## src/rtl/im_access_ctrl.sv

```systemverilog
// Instruction-memory sequencer: holds the CPU in BOOT while the loader writes,
// then arbitrates fetch reads against loader writes. Optional: IM_FAIRNESS_EN.
module im_access_ctrl #(
  parameter int ADDR_W     = 9,
  parameter int DATA_W     = 32,
  parameter int STARVE_MAX = 4
) (
  input  logic              clk,
  input  logic              reset,
  input  logic              fetch_req,
  input  logic [63:0]       fetch_pc,
  output logic              fetch_gnt,
  output logic              fetch_valid,
  output logic [DATA_W-1:0] fetch_instr,
  output logic              fetch_err,
  input  logic              load_req,
  input  logic [ADDR_W-1:0] load_addr,
  input  logic [DATA_W-1:0] load_data,
  output logic              load_gnt,
  input  logic              load_done,
  output logic              cpu_hold,
  output logic [ADDR_W:0]   load_count,
  output logic              mem_en,
  output logic              mem_we,
  output logic [ADDR_W-1:0] mem_addr,
  output logic [DATA_W-1:0] mem_wdata,
  input  logic [DATA_W-1:0] mem_rdata
);

  localparam logic [0:0] BOOT = 1'b0;
  localparam logic [0:0] RUN  = 1'b1;

  logic [0:0]      state_q, state_d;
  logic            fv_q, fv_d;
  logic            ferr_q, ferr_d;
  logic [ADDR_W:0] cnt_q, cnt_d;
  logic            run;
  logic            pc_bad;
  logic            force_fetch;

  assign run    = (state_q == RUN);
  assign pc_bad = (fetch_pc[1:0] != 2'b00) ||
                  (fetch_pc[63:ADDR_W+2] != '0);

`ifdef IM_FAIRNESS_EN
  localparam int SW = $clog2(STARVE_MAX + 1);
  logic [SW-1:0] starve_q, starve_d;

  assign force_fetch = (starve_q == SW'(STARVE_MAX));

  always_comb begin
    starve_d = starve_q;
    if (!run || !fetch_req || fetch_gnt)
      starve_d = '0;
    else if (!force_fetch)
      starve_d = starve_q + 1'b1;
  end

  always_ff @(posedge clk or posedge reset) begin
    if (reset) starve_q <= '0;
    else       starve_q <= starve_d;
  end
`else
  localparam int unused_starve_max = STARVE_MAX;
  assign force_fetch = 1'b0;
`endif

  always_comb begin
    fetch_gnt = run && fetch_req && (!load_req || force_fetch);
    load_gnt  = load_req && !fetch_gnt;
  end

  // Bus is idle while reset is high so a same-cycle write never lands.
  always_comb begin
    mem_en    = 1'b0;
    mem_we    = 1'b0;
    mem_addr  = '0;
    mem_wdata = '0;
    if (!reset) begin
      unique case (1'b1)
        load_gnt: begin
          mem_en    = 1'b1;
          mem_we    = 1'b1;
          mem_addr  = load_addr;
          mem_wdata = load_data;
        end
        (fetch_gnt && !pc_bad): begin
          mem_en   = 1'b1;
          mem_addr = fetch_pc[ADDR_W+1:2];
        end
        default: ;
      endcase
    end
  end

  always_comb begin
    state_d = state_q;
    if (!run && load_done) state_d = RUN;
    fv_d   = fetch_gnt;
    ferr_d = fetch_gnt && pc_bad;
    cnt_d  = cnt_q;
    if (load_gnt && (cnt_q != '1)) cnt_d = cnt_q + 1'b1;
  end

  always_ff @(posedge clk or posedge reset) begin
    if (reset) begin
      state_q <= BOOT;
      fv_q    <= 1'b0;
      ferr_q  <= 1'b0;
      cnt_q   <= '0;
    end else begin
      state_q <= state_d;
      fv_q    <= fv_d;
      ferr_q  <= ferr_d;
      cnt_q   <= cnt_d;
    end
  end

  assign cpu_hold    = !run;
  assign fetch_valid = fv_q;
  assign fetch_err   = ferr_q;
  assign load_count  = cnt_q;
  assign fetch_instr = (fv_q && !ferr_q) ? mem_rdata : '0;

endmodule

```

## config.mk

```make
export PLATFORM = asap7
export DESIGN_NAME = im_access_ctrl
export DESIGN_NICKNAME = d
export VERILOG_FILES = /design/src/rtl/im_access_ctrl.sv
export SDC_FILE = /design/constraint.sdc
export NUM_CORES = 1
export LEC_CHECK = 0
export ABC_CLOCK_PERIOD_IN_PS = 360
export BUFFER_PORTS_ARGS = -buffer_cell BUFx2_ASAP7_75t_R
export CORE_UTILIZATION = 31
export CORNER = TC
export CTS_CLUSTER_SIZE = 12
export DETAILED_ROUTE_END_ITERATION = 7
export PLACE_DENSITY = 0.78
export SETUP_SLACK_MARGIN = 5.0
export SYNTH_ARGS = -nofsm -noshare
export SYNTH_HDL_FRONTEND = slang
export SYNTH_SLANG_ARGS = --single-unit
```

## constraint.sdc

```tcl
# times in ps, capacitances in fF
create_clock -name clk -period 360 [get_ports clk]
set_clock_uncertainty 10 [all_clocks]
set_input_delay 18 -clock clk [delete_from_list [all_inputs] [get_ports clk]]
set_output_delay 18 -clock clk [all_outputs]
set_load 1 [all_outputs]
```

==> results.sh, run 1 <==
export IMPL_power_per_cell_area_mw_per_mm2=5700
export IMPL_top_area_cell_type_share_of_the_netlist_area_pct=29.9
export IMPL_die_area_um2=96.6
export IMPL_num_nets_final=549
export IMPL_cts_setup_buffers=0
export IMPL_path_class="flip-flop to flip-flop"
export IMPL_critPathCaptureType="flip-flop"
export IMPL_power_share_clock_pct=11.4
export IMPL_syn_mean_instance_area_um2=0.112
export IMPL_final_min_period_over_clock_period_pct=85.5
export IMPL_layout_min_cycle_time_ps=308
export IMPL_p_seq_share_pct=33.7
export IMPL_clk_path_buf_depth=2
export IMPL_netlist_top_cells_count="AND3x1, INVx1, BUFx2"
export IMPL_synthFlopType="DFFASRHQNx1"
export IMPL_final_core_utilization_pct=64.1
export IMPL_wire_length_of_the_first_global_routing_pass_um=1320
export IMPL_timing_critical_path_from_type="flip-flop"
export IMPL_critPathArrivalTime_ps=321
export IMPL_clock_sink_count=13
export IMPL_detailedRoute_firstIterationViolations=120
export IMPL_detailed_place_area_um2=37.2
export IMPL_netSwitchingPower_mw=0.0749
export IMPL_route_final_wire_length_um=867
export IMPL_die_span_x_um=9.83
export IMPL_antenna_violating_nets_post_route=0
export IMPL_via_total_after_detailed_routing=2749
export IMPL_p_int_mw=0.140
export IMPL_aggregate_global_route_resource_usage_pct=10.5
export IMPL_critical_path_top_delay_family="simple AND/OR/NAND/NOR gates"
export IMPL_numPlacedInstances=456
export IMPL_synthCells=169
export IMPL_synth_largest_area_cell="AND3x1"
export IMPL_cts_root_buffer="BUFx2"
export IMPL_crit_buf_inv=0
export IMPL_cts_tree="built"
export IMPL_report_final_setup_viol=0
export IMPL_dp_final_hpwl_um=765
export IMPL_final_cell_count_no_fill=462
export IMPL_area_growth_synth_to_final_pct=98.3
export IMPL_unrepaired_setup_endpoints_after_global_routing="no"
export IMPL_yosysMostFrequentCell="AND3x1"
export IMPL_cts_max_level=1
export IMPL_via_per_inst=5.95
export IMPL_register_clock_pin_slew_on_the_reported_worst_setup_and_hold_paths_ps=23
export IMPL_core_area_um2=58.8
export IMPL_timing_critical_path_slowest_stage_cell="DFFASRHQNx1"
export IMPL_drc=0
export IMPL_fmax_mhz=3250
export IMPL_async_set_or_reset_register_ratio_after_synthesis_pct=100
export IMPL_crit_chain="OR5x1 > OR5x1 > NAND2x2 > OR4x1 > XNOR2x1"
export IMPL_synth_area_top_cells="AND3x1, DFFASRHQNx1, OR4x1"
export IMPL_final_hold_vios=0
export IMPL_grt_start_max_net_pins=40
export IMPL_grt_pass1_vias=2639
export IMPL_setup_total_negative_slack_ps=0
export IMPL_initial_core_util_pct=32.3
export IMPL_final_layout_size_suffix_gt1_share_pct=62.6
export IMPL_postSynthRegisterBits=13
export IMPL_global_route_overflow_total=0
export IMPL_p_sw_share_pct=34.9
export IMPL_firstDrtPassIters=3
export IMPL_max_slew_margin_pct=64.3
export IMPL_timing_final_max_slew_violations=0
export IMPL_antenna_diode_count=0
export IMPL_synth_seq_area_share_pct=25.9
export IMPL_cts_buffers_inserted=3
export IMPL_place_port_buffers=231
export IMPL_critPathMaxFanout=6
export IMPL_timing_worst_slew_pin_value_ps=114
export IMPL_placement_rows=28
export IMPL_synth_yosys_warnings=1
export IMPL_worst_path_most_repeated_cell="OR5x1"
export IMPL_routed_wire_length_per_instance_um=1.88
export IMPL_vdd_drop_max_mv=1.57
export IMPL_io_pin_count=232
export IMPL_insertion_delay_ps=41
export IMPL_layout_cell_area_non_filler_um2=37.7
export IMPL_cap_viol_max_count=0
export IMPL_p_leak_nw=32.1
export IMPL_ff2ff_setup_slack_ps=52
export IMPL_hold_path_class="input port to flip-flop"
export IMPL_run_status="complete, no violations"
export IMPL_place_congestion=0.567
export IMPL_combPwrFrac_pct=54.9
export IMPL_cpPeakStageDelay_ps=74
export IMPL_floorplan_die_height_um=9.83
export IMPL_timing_critical_path_required_ps=373
export IMPL_post_synth_num_cell_types=20
export IMPL_post_synth_instance_area_um2=19.0
==> layout make-up <==
type | count | area (um2)
repair buffers | 237 | 17.4
tie cells | 13 | 0.569
fillers | 355 | 21.1
multi-input cells | 121 | 12.1
clock buffers | 4 | 0.292
inverters | 18 | 0.787
well taps | 56 | 1.63
flip-flops and latches | 13 | 4.93
==> metal layers <==
metal / global-route usage, % / up-vias / wire (um)
M6: 0 / 0 / 0
M4: 7.91 / 105 / 168
M2: 21.2 / 1274 / 276
M7: 0 / - / 0
M3: 18.1 / 287 / 333
M1: - / 1083 / -
M5: 4.99 / 0 / 88
==> tightest hold or removal path, cell delays in order <==
cell   delay (ps)
BUFx2          15
BUFx2          17
OR2x2          21
==> cell usage in the layout, fill, tap and decap left out, types with 2 or more instances in the layout <==
master | netlist | routed
TIEHIx1 | 1 | 13
INVx1 | 18 | 18
NOR3x1 | 2 | 2
XNOR2x1 | 2 | 2
OA21x2 | 2 | 2
AND2x2 | 3 | 3
XNOR2x2 | 4 | 4
OR4x1 | 12 | 12
OR3x1 | 2 | 2
DFFASRHQNx1 | 13 | 13
BUFx3 | 0 | 3
OR5x1 | 9 | 9
AO32x1 | 9 | 9
NOR2x1 | 3 | 3
AND3x1 | 65 | 65
AO21x1 | 2 | 2
OR2x2 | 3 | 3
BUFx2 | 16 | 237
==> power by group through the flow <==
| stage | Sequential [mW] | Clock (mW) | Combinational, mW |
|---|---|---|---|
| after floorplan | 0.0716 | 0 | 0.0623 |
| after global placement | 0.0729 | 0 | 0.117 |
| after detailed placement | 0.0733 | 0 | 0.118 |
| after CTS | 0.0720 | 0.0250 | 0.119 |
| after global routing | 0.0733 | 0.0264 | 0.125 |
| final | 0.0723 | 0.0245 | 0.118 |
==> logic make-up after synthesis <==
kind of cell	share of synthesized area, %
and+or+nand+nor	50.8
other	0.230
DFF	25.9
xor gates and xnor gates	5.22
AOI/OAI and AO/OA	7.52
buffers and inverters	10.3
==> sequential cells by signal, summed over array words and instances (netlist names) <==
signal and flops:
fetch_err 1, fetch_valid 1, run 1, load_count 10
==> through the flow <==
stage / worst slack, ps / hold WS, ps / power (mW)
3_5_place_dp: 52.1 / 34.1 / 0.191
3_3_place_gp: 55.5 / 34.0 / 0.190
6_report: 52.1 / 3.56 / 0.215
2_1_floorplan: 63.1 / 17.2 / 0.134
4_1_cts: 53.4 / 3.02 / 0.216
5_1_grt: 42.8 / 1.90 / 0.224
==> path summary, 6_finish.rpt <==
kind,depth (start not counted),start,endpoint
setup reg to reg,5,load_count[1],load_count[7]
hold reg to reg,2,load_count[7],load_count[7]
max in group asynchronous,3,reset,load_count[3]
hold / removal,3,load_done,run
min in group asynchronous,3,reset,fetch_err
setup / recovery,5,load_count[1],load_count[7]
==> what timing repair did <==
action / 4_1_cts / 5_1_grt
hold buffers: 2 / 0
gates resized for setup: 0 / 0
hold endpoints to repair: 2 / 0
Note: power is estimated with default switching activity, not from simulation.
==> inputs of run 2 (changes only) <==
ABC_CLOCK_PERIOD_IN_PS = 300   (was 360)
MAX_ROUTING_LAYER = M5   (was default)
clock period = 300 ps   (was 360 ps; I/O delays follow)
==> run 2 against run 1 <==
Total power rose by 25%; flip-flop and latch count stayed put; register-to-register slack got worse by 33 ps; count of clock-buffer cells in the layout stayed put; non-clock buffer count grew 7.
==> results.sh, run 2 (same netlist as run 1, synthesis figures left out) <==
export IMPL_run_status="complete, no violations"
export IMPL_timing_critical_path_required_ps=275
export IMPL_die_span_x_um=9.83
export IMPL_die_area_um2=96.6
export IMPL_largest_register_ffs=10
export IMPL_insertion_delay_ps=42
export IMPL_timing_critical_path_slowest_stage_cell="DFFASRHQNx1"
export IMPL_register_clock_pin_slew_on_the_reported_worst_setup_and_hold_paths_ps=24
export IMPL_path_class="flip-flop to primary output"
export IMPL_critPathCaptureType="primary output"
export IMPL_cap_viol_max_count=0
export IMPL_firstDrtPassIters=4
export IMPL_gr_usage_m2_pct=22.0
export IMPL_final_layout_size_suffix_gt1_share_pct=63.4
export IMPL_core_area_um2=58.8
export IMPL_final_hold_vios=0
export IMPL_grt_start_max_net_pins=38
export IMPL_timing_critical_path_from_type="flip-flop"
export IMPL_timing_final_max_slew_violations=0
export IMPL_crit_chain="OR4x1 > INVx1 > AND4x2 > AO32x1 > BUFx2"
export IMPL_crit_buf_inv=2
export IMPL_fmax_mhz=3510
export IMPL_most_congested_layer_reported_by_global_routing="M2"
export IMPL_p_leak_nw=33.0
export IMPL_route_final_wire_length_um=883
export IMPL_detailedRoute_firstIterationViolations=113
export IMPL_report_final_setup_viol=0
export IMPL_num_fill_cells=352
export IMPL_holdPathEnd="fetch_valid"
export IMPL_floorplan_die_height_um=9.83
export IMPL_via_per_inst=6.01
export IMPL_total_power_mw=0.269
export IMPL_r2r_start="load_count[1]"
export IMPL_timing_worst_slew_pin_value_ps=101
export IMPL_wire_length_of_the_first_global_routing_pass_um=1310
export IMPL_via_total_after_detailed_routing=2820
export IMPL_rr_worst_depth=5
export IMPL_r2r_end="load_count[7]"
export IMPL_place_congestion=0.639
export IMPL_cts_tree="built"
export IMPL_max_slew_margin_pct=68.4
export IMPL_antenna_violating_nets_post_route=0
export IMPL_layout_common_cells="BUFx2, AND3x1, INVx1"
export IMPL_cts_root_buffer="BUFx2"
export IMPL_clock_sink_count=13
export IMPL_ff_latch_area_um2=4.93
export IMPL_cpPeakStageDelay_ps=72
export IMPL_cts_setup_buffers=0
export IMPL_cts_max_level=1
export IMPL_setup_total_negative_slack_ps=0
export IMPL_antenna_diode_count=0
export IMPL_worstHoldStart="fetch_req"
export IMPL_min_delay_path_depth=3
export IMPL_layout_cell_area_non_filler_um2=38.3
export IMPL_unrepaired_setup_endpoints_after_global_routing="no"
export IMPL_initial_core_util_pct=32.3
export IMPL_place_port_buffers=231
export IMPL_critical_path_top_delay_family="simple AND/OR/NAND/NOR gates"
export IMPL_dp_final_hpwl_um=782
export IMPL_area_growth_synth_to_final_pct=102
export IMPL_layout_cells_most_common="BUFx2"
export IMPL_vdd_drop_max_mv=2.12
export IMPL_area_occupied_by_multi_input_gates_um2=12.1
export IMPL_grt_use_m4_pct=6.28
export IMPL_critPathArrivalTime_ps=260
export IMPL_power_per_cell_area_mw_per_mm2=7020
export IMPL_routed_wire_length_per_instance_um=1.88
export IMPL_aggregate_global_route_resource_usage_pct=13.7
export IMPL_hold_path_class="input port to flip-flop"
export IMPL_ff2ff_setup_slack_ps=19
export IMPL_detailed_place_area_um2=37.8
export IMPL_cts_buffers_inserted=3
export IMPL_global_route_overflow_total=0
export IMPL_grt_pass1_vias=2713
export IMPL_drc=0
export IMPL_whs_ps=1.06
export IMPL_layout_min_cycle_time_ps=285
export IMPL_io_pin_count=232
export IMPL_placement_rows=28
export IMPL_global_route_usage_m3_pct=17.8
export IMPL_final_min_period_over_clock_period_pct=95.1
export IMPL_clk_path_buf_depth=2
export IMPL_num_nets_final=556
export IMPL_critPathMaxFanout=10
-- run 2: cell count changes in the layout (fill, tap and decap cells not counted) --
cell,previous run,this run
AND4x2,0,1
BUFx2,237,238
BUFx3,3,8
BUFx6f,1,2
AND4x1,1,0
-- run 2: per-stage QoR --
step,std cells,util [%],setup slack (ps)
global placement,462,64.3,21.6
finish,469,65.2,14.8
global route,469,65.2,7.07
floorplan,181,-,6.73
detailed placement,462,64.3,18.2
CTS,469,65.2,7.89
-- run 2: layout make-up --
| type | count | share of cell area (%) |
|---|---|---|
| Sequential cell | 13 | 12.9 |
| Timing Repair Buffer | 244 | 47.1 |
| Clock buffer | 4 | 0.760 |
| Inverter | 18 | 2.05 |
| Tie cell | 13 | 1.48 |
| Tap cell | 56 | 4.26 |
| Multi-Input combinational cell | 121 | 31.5 |
-- run 2: layer usage --
metal	share of wire [%]	vias to the layer above	routed length [um]
M3	37	289	331
M2	35	1335	313
M7	0	-	0
M5	11	0	94
M6	0	0	0
M1	-	1097	-
M4	16	99	143
-- run 2: repair_timing --
action / CTS / global route
hold buffers: 3 / 0
setup endpoints to repair: 0 / 10
gates resized for setup: 0 / 1
endpoints found under the hold margin: 2 / 0
-- run 2: worst register-to-register path, stage by stage, from the launching register on --
cell and delay [ps]:
DFFASRHQNx1 74, OR5x1 48, OR5x1 55, NAND2x2 24, OR4x1 30, XNOR2x1 24
-- run 2: report_power, final --
group          internal, mW  switching [mW]  leakage [nW]
clock network        0.0135          0.0162         0.273
registers            0.0703          0.0119          2.26
logic                0.0924          0.0652          30.5
-- run 2: worst max path at each step --
stage	end	startpoint	cells after the start
final	mem_addr[3]	run	5
after detailed placement	load_count[7]	load_count[1]	5
after CTS	mem_addr[1]	run	5
after global routing	mem_addr[3]	run	5
after floorplan	load_count[7]	load_count[0]	5
after global placement	load_count[7]	load_count[1]	5
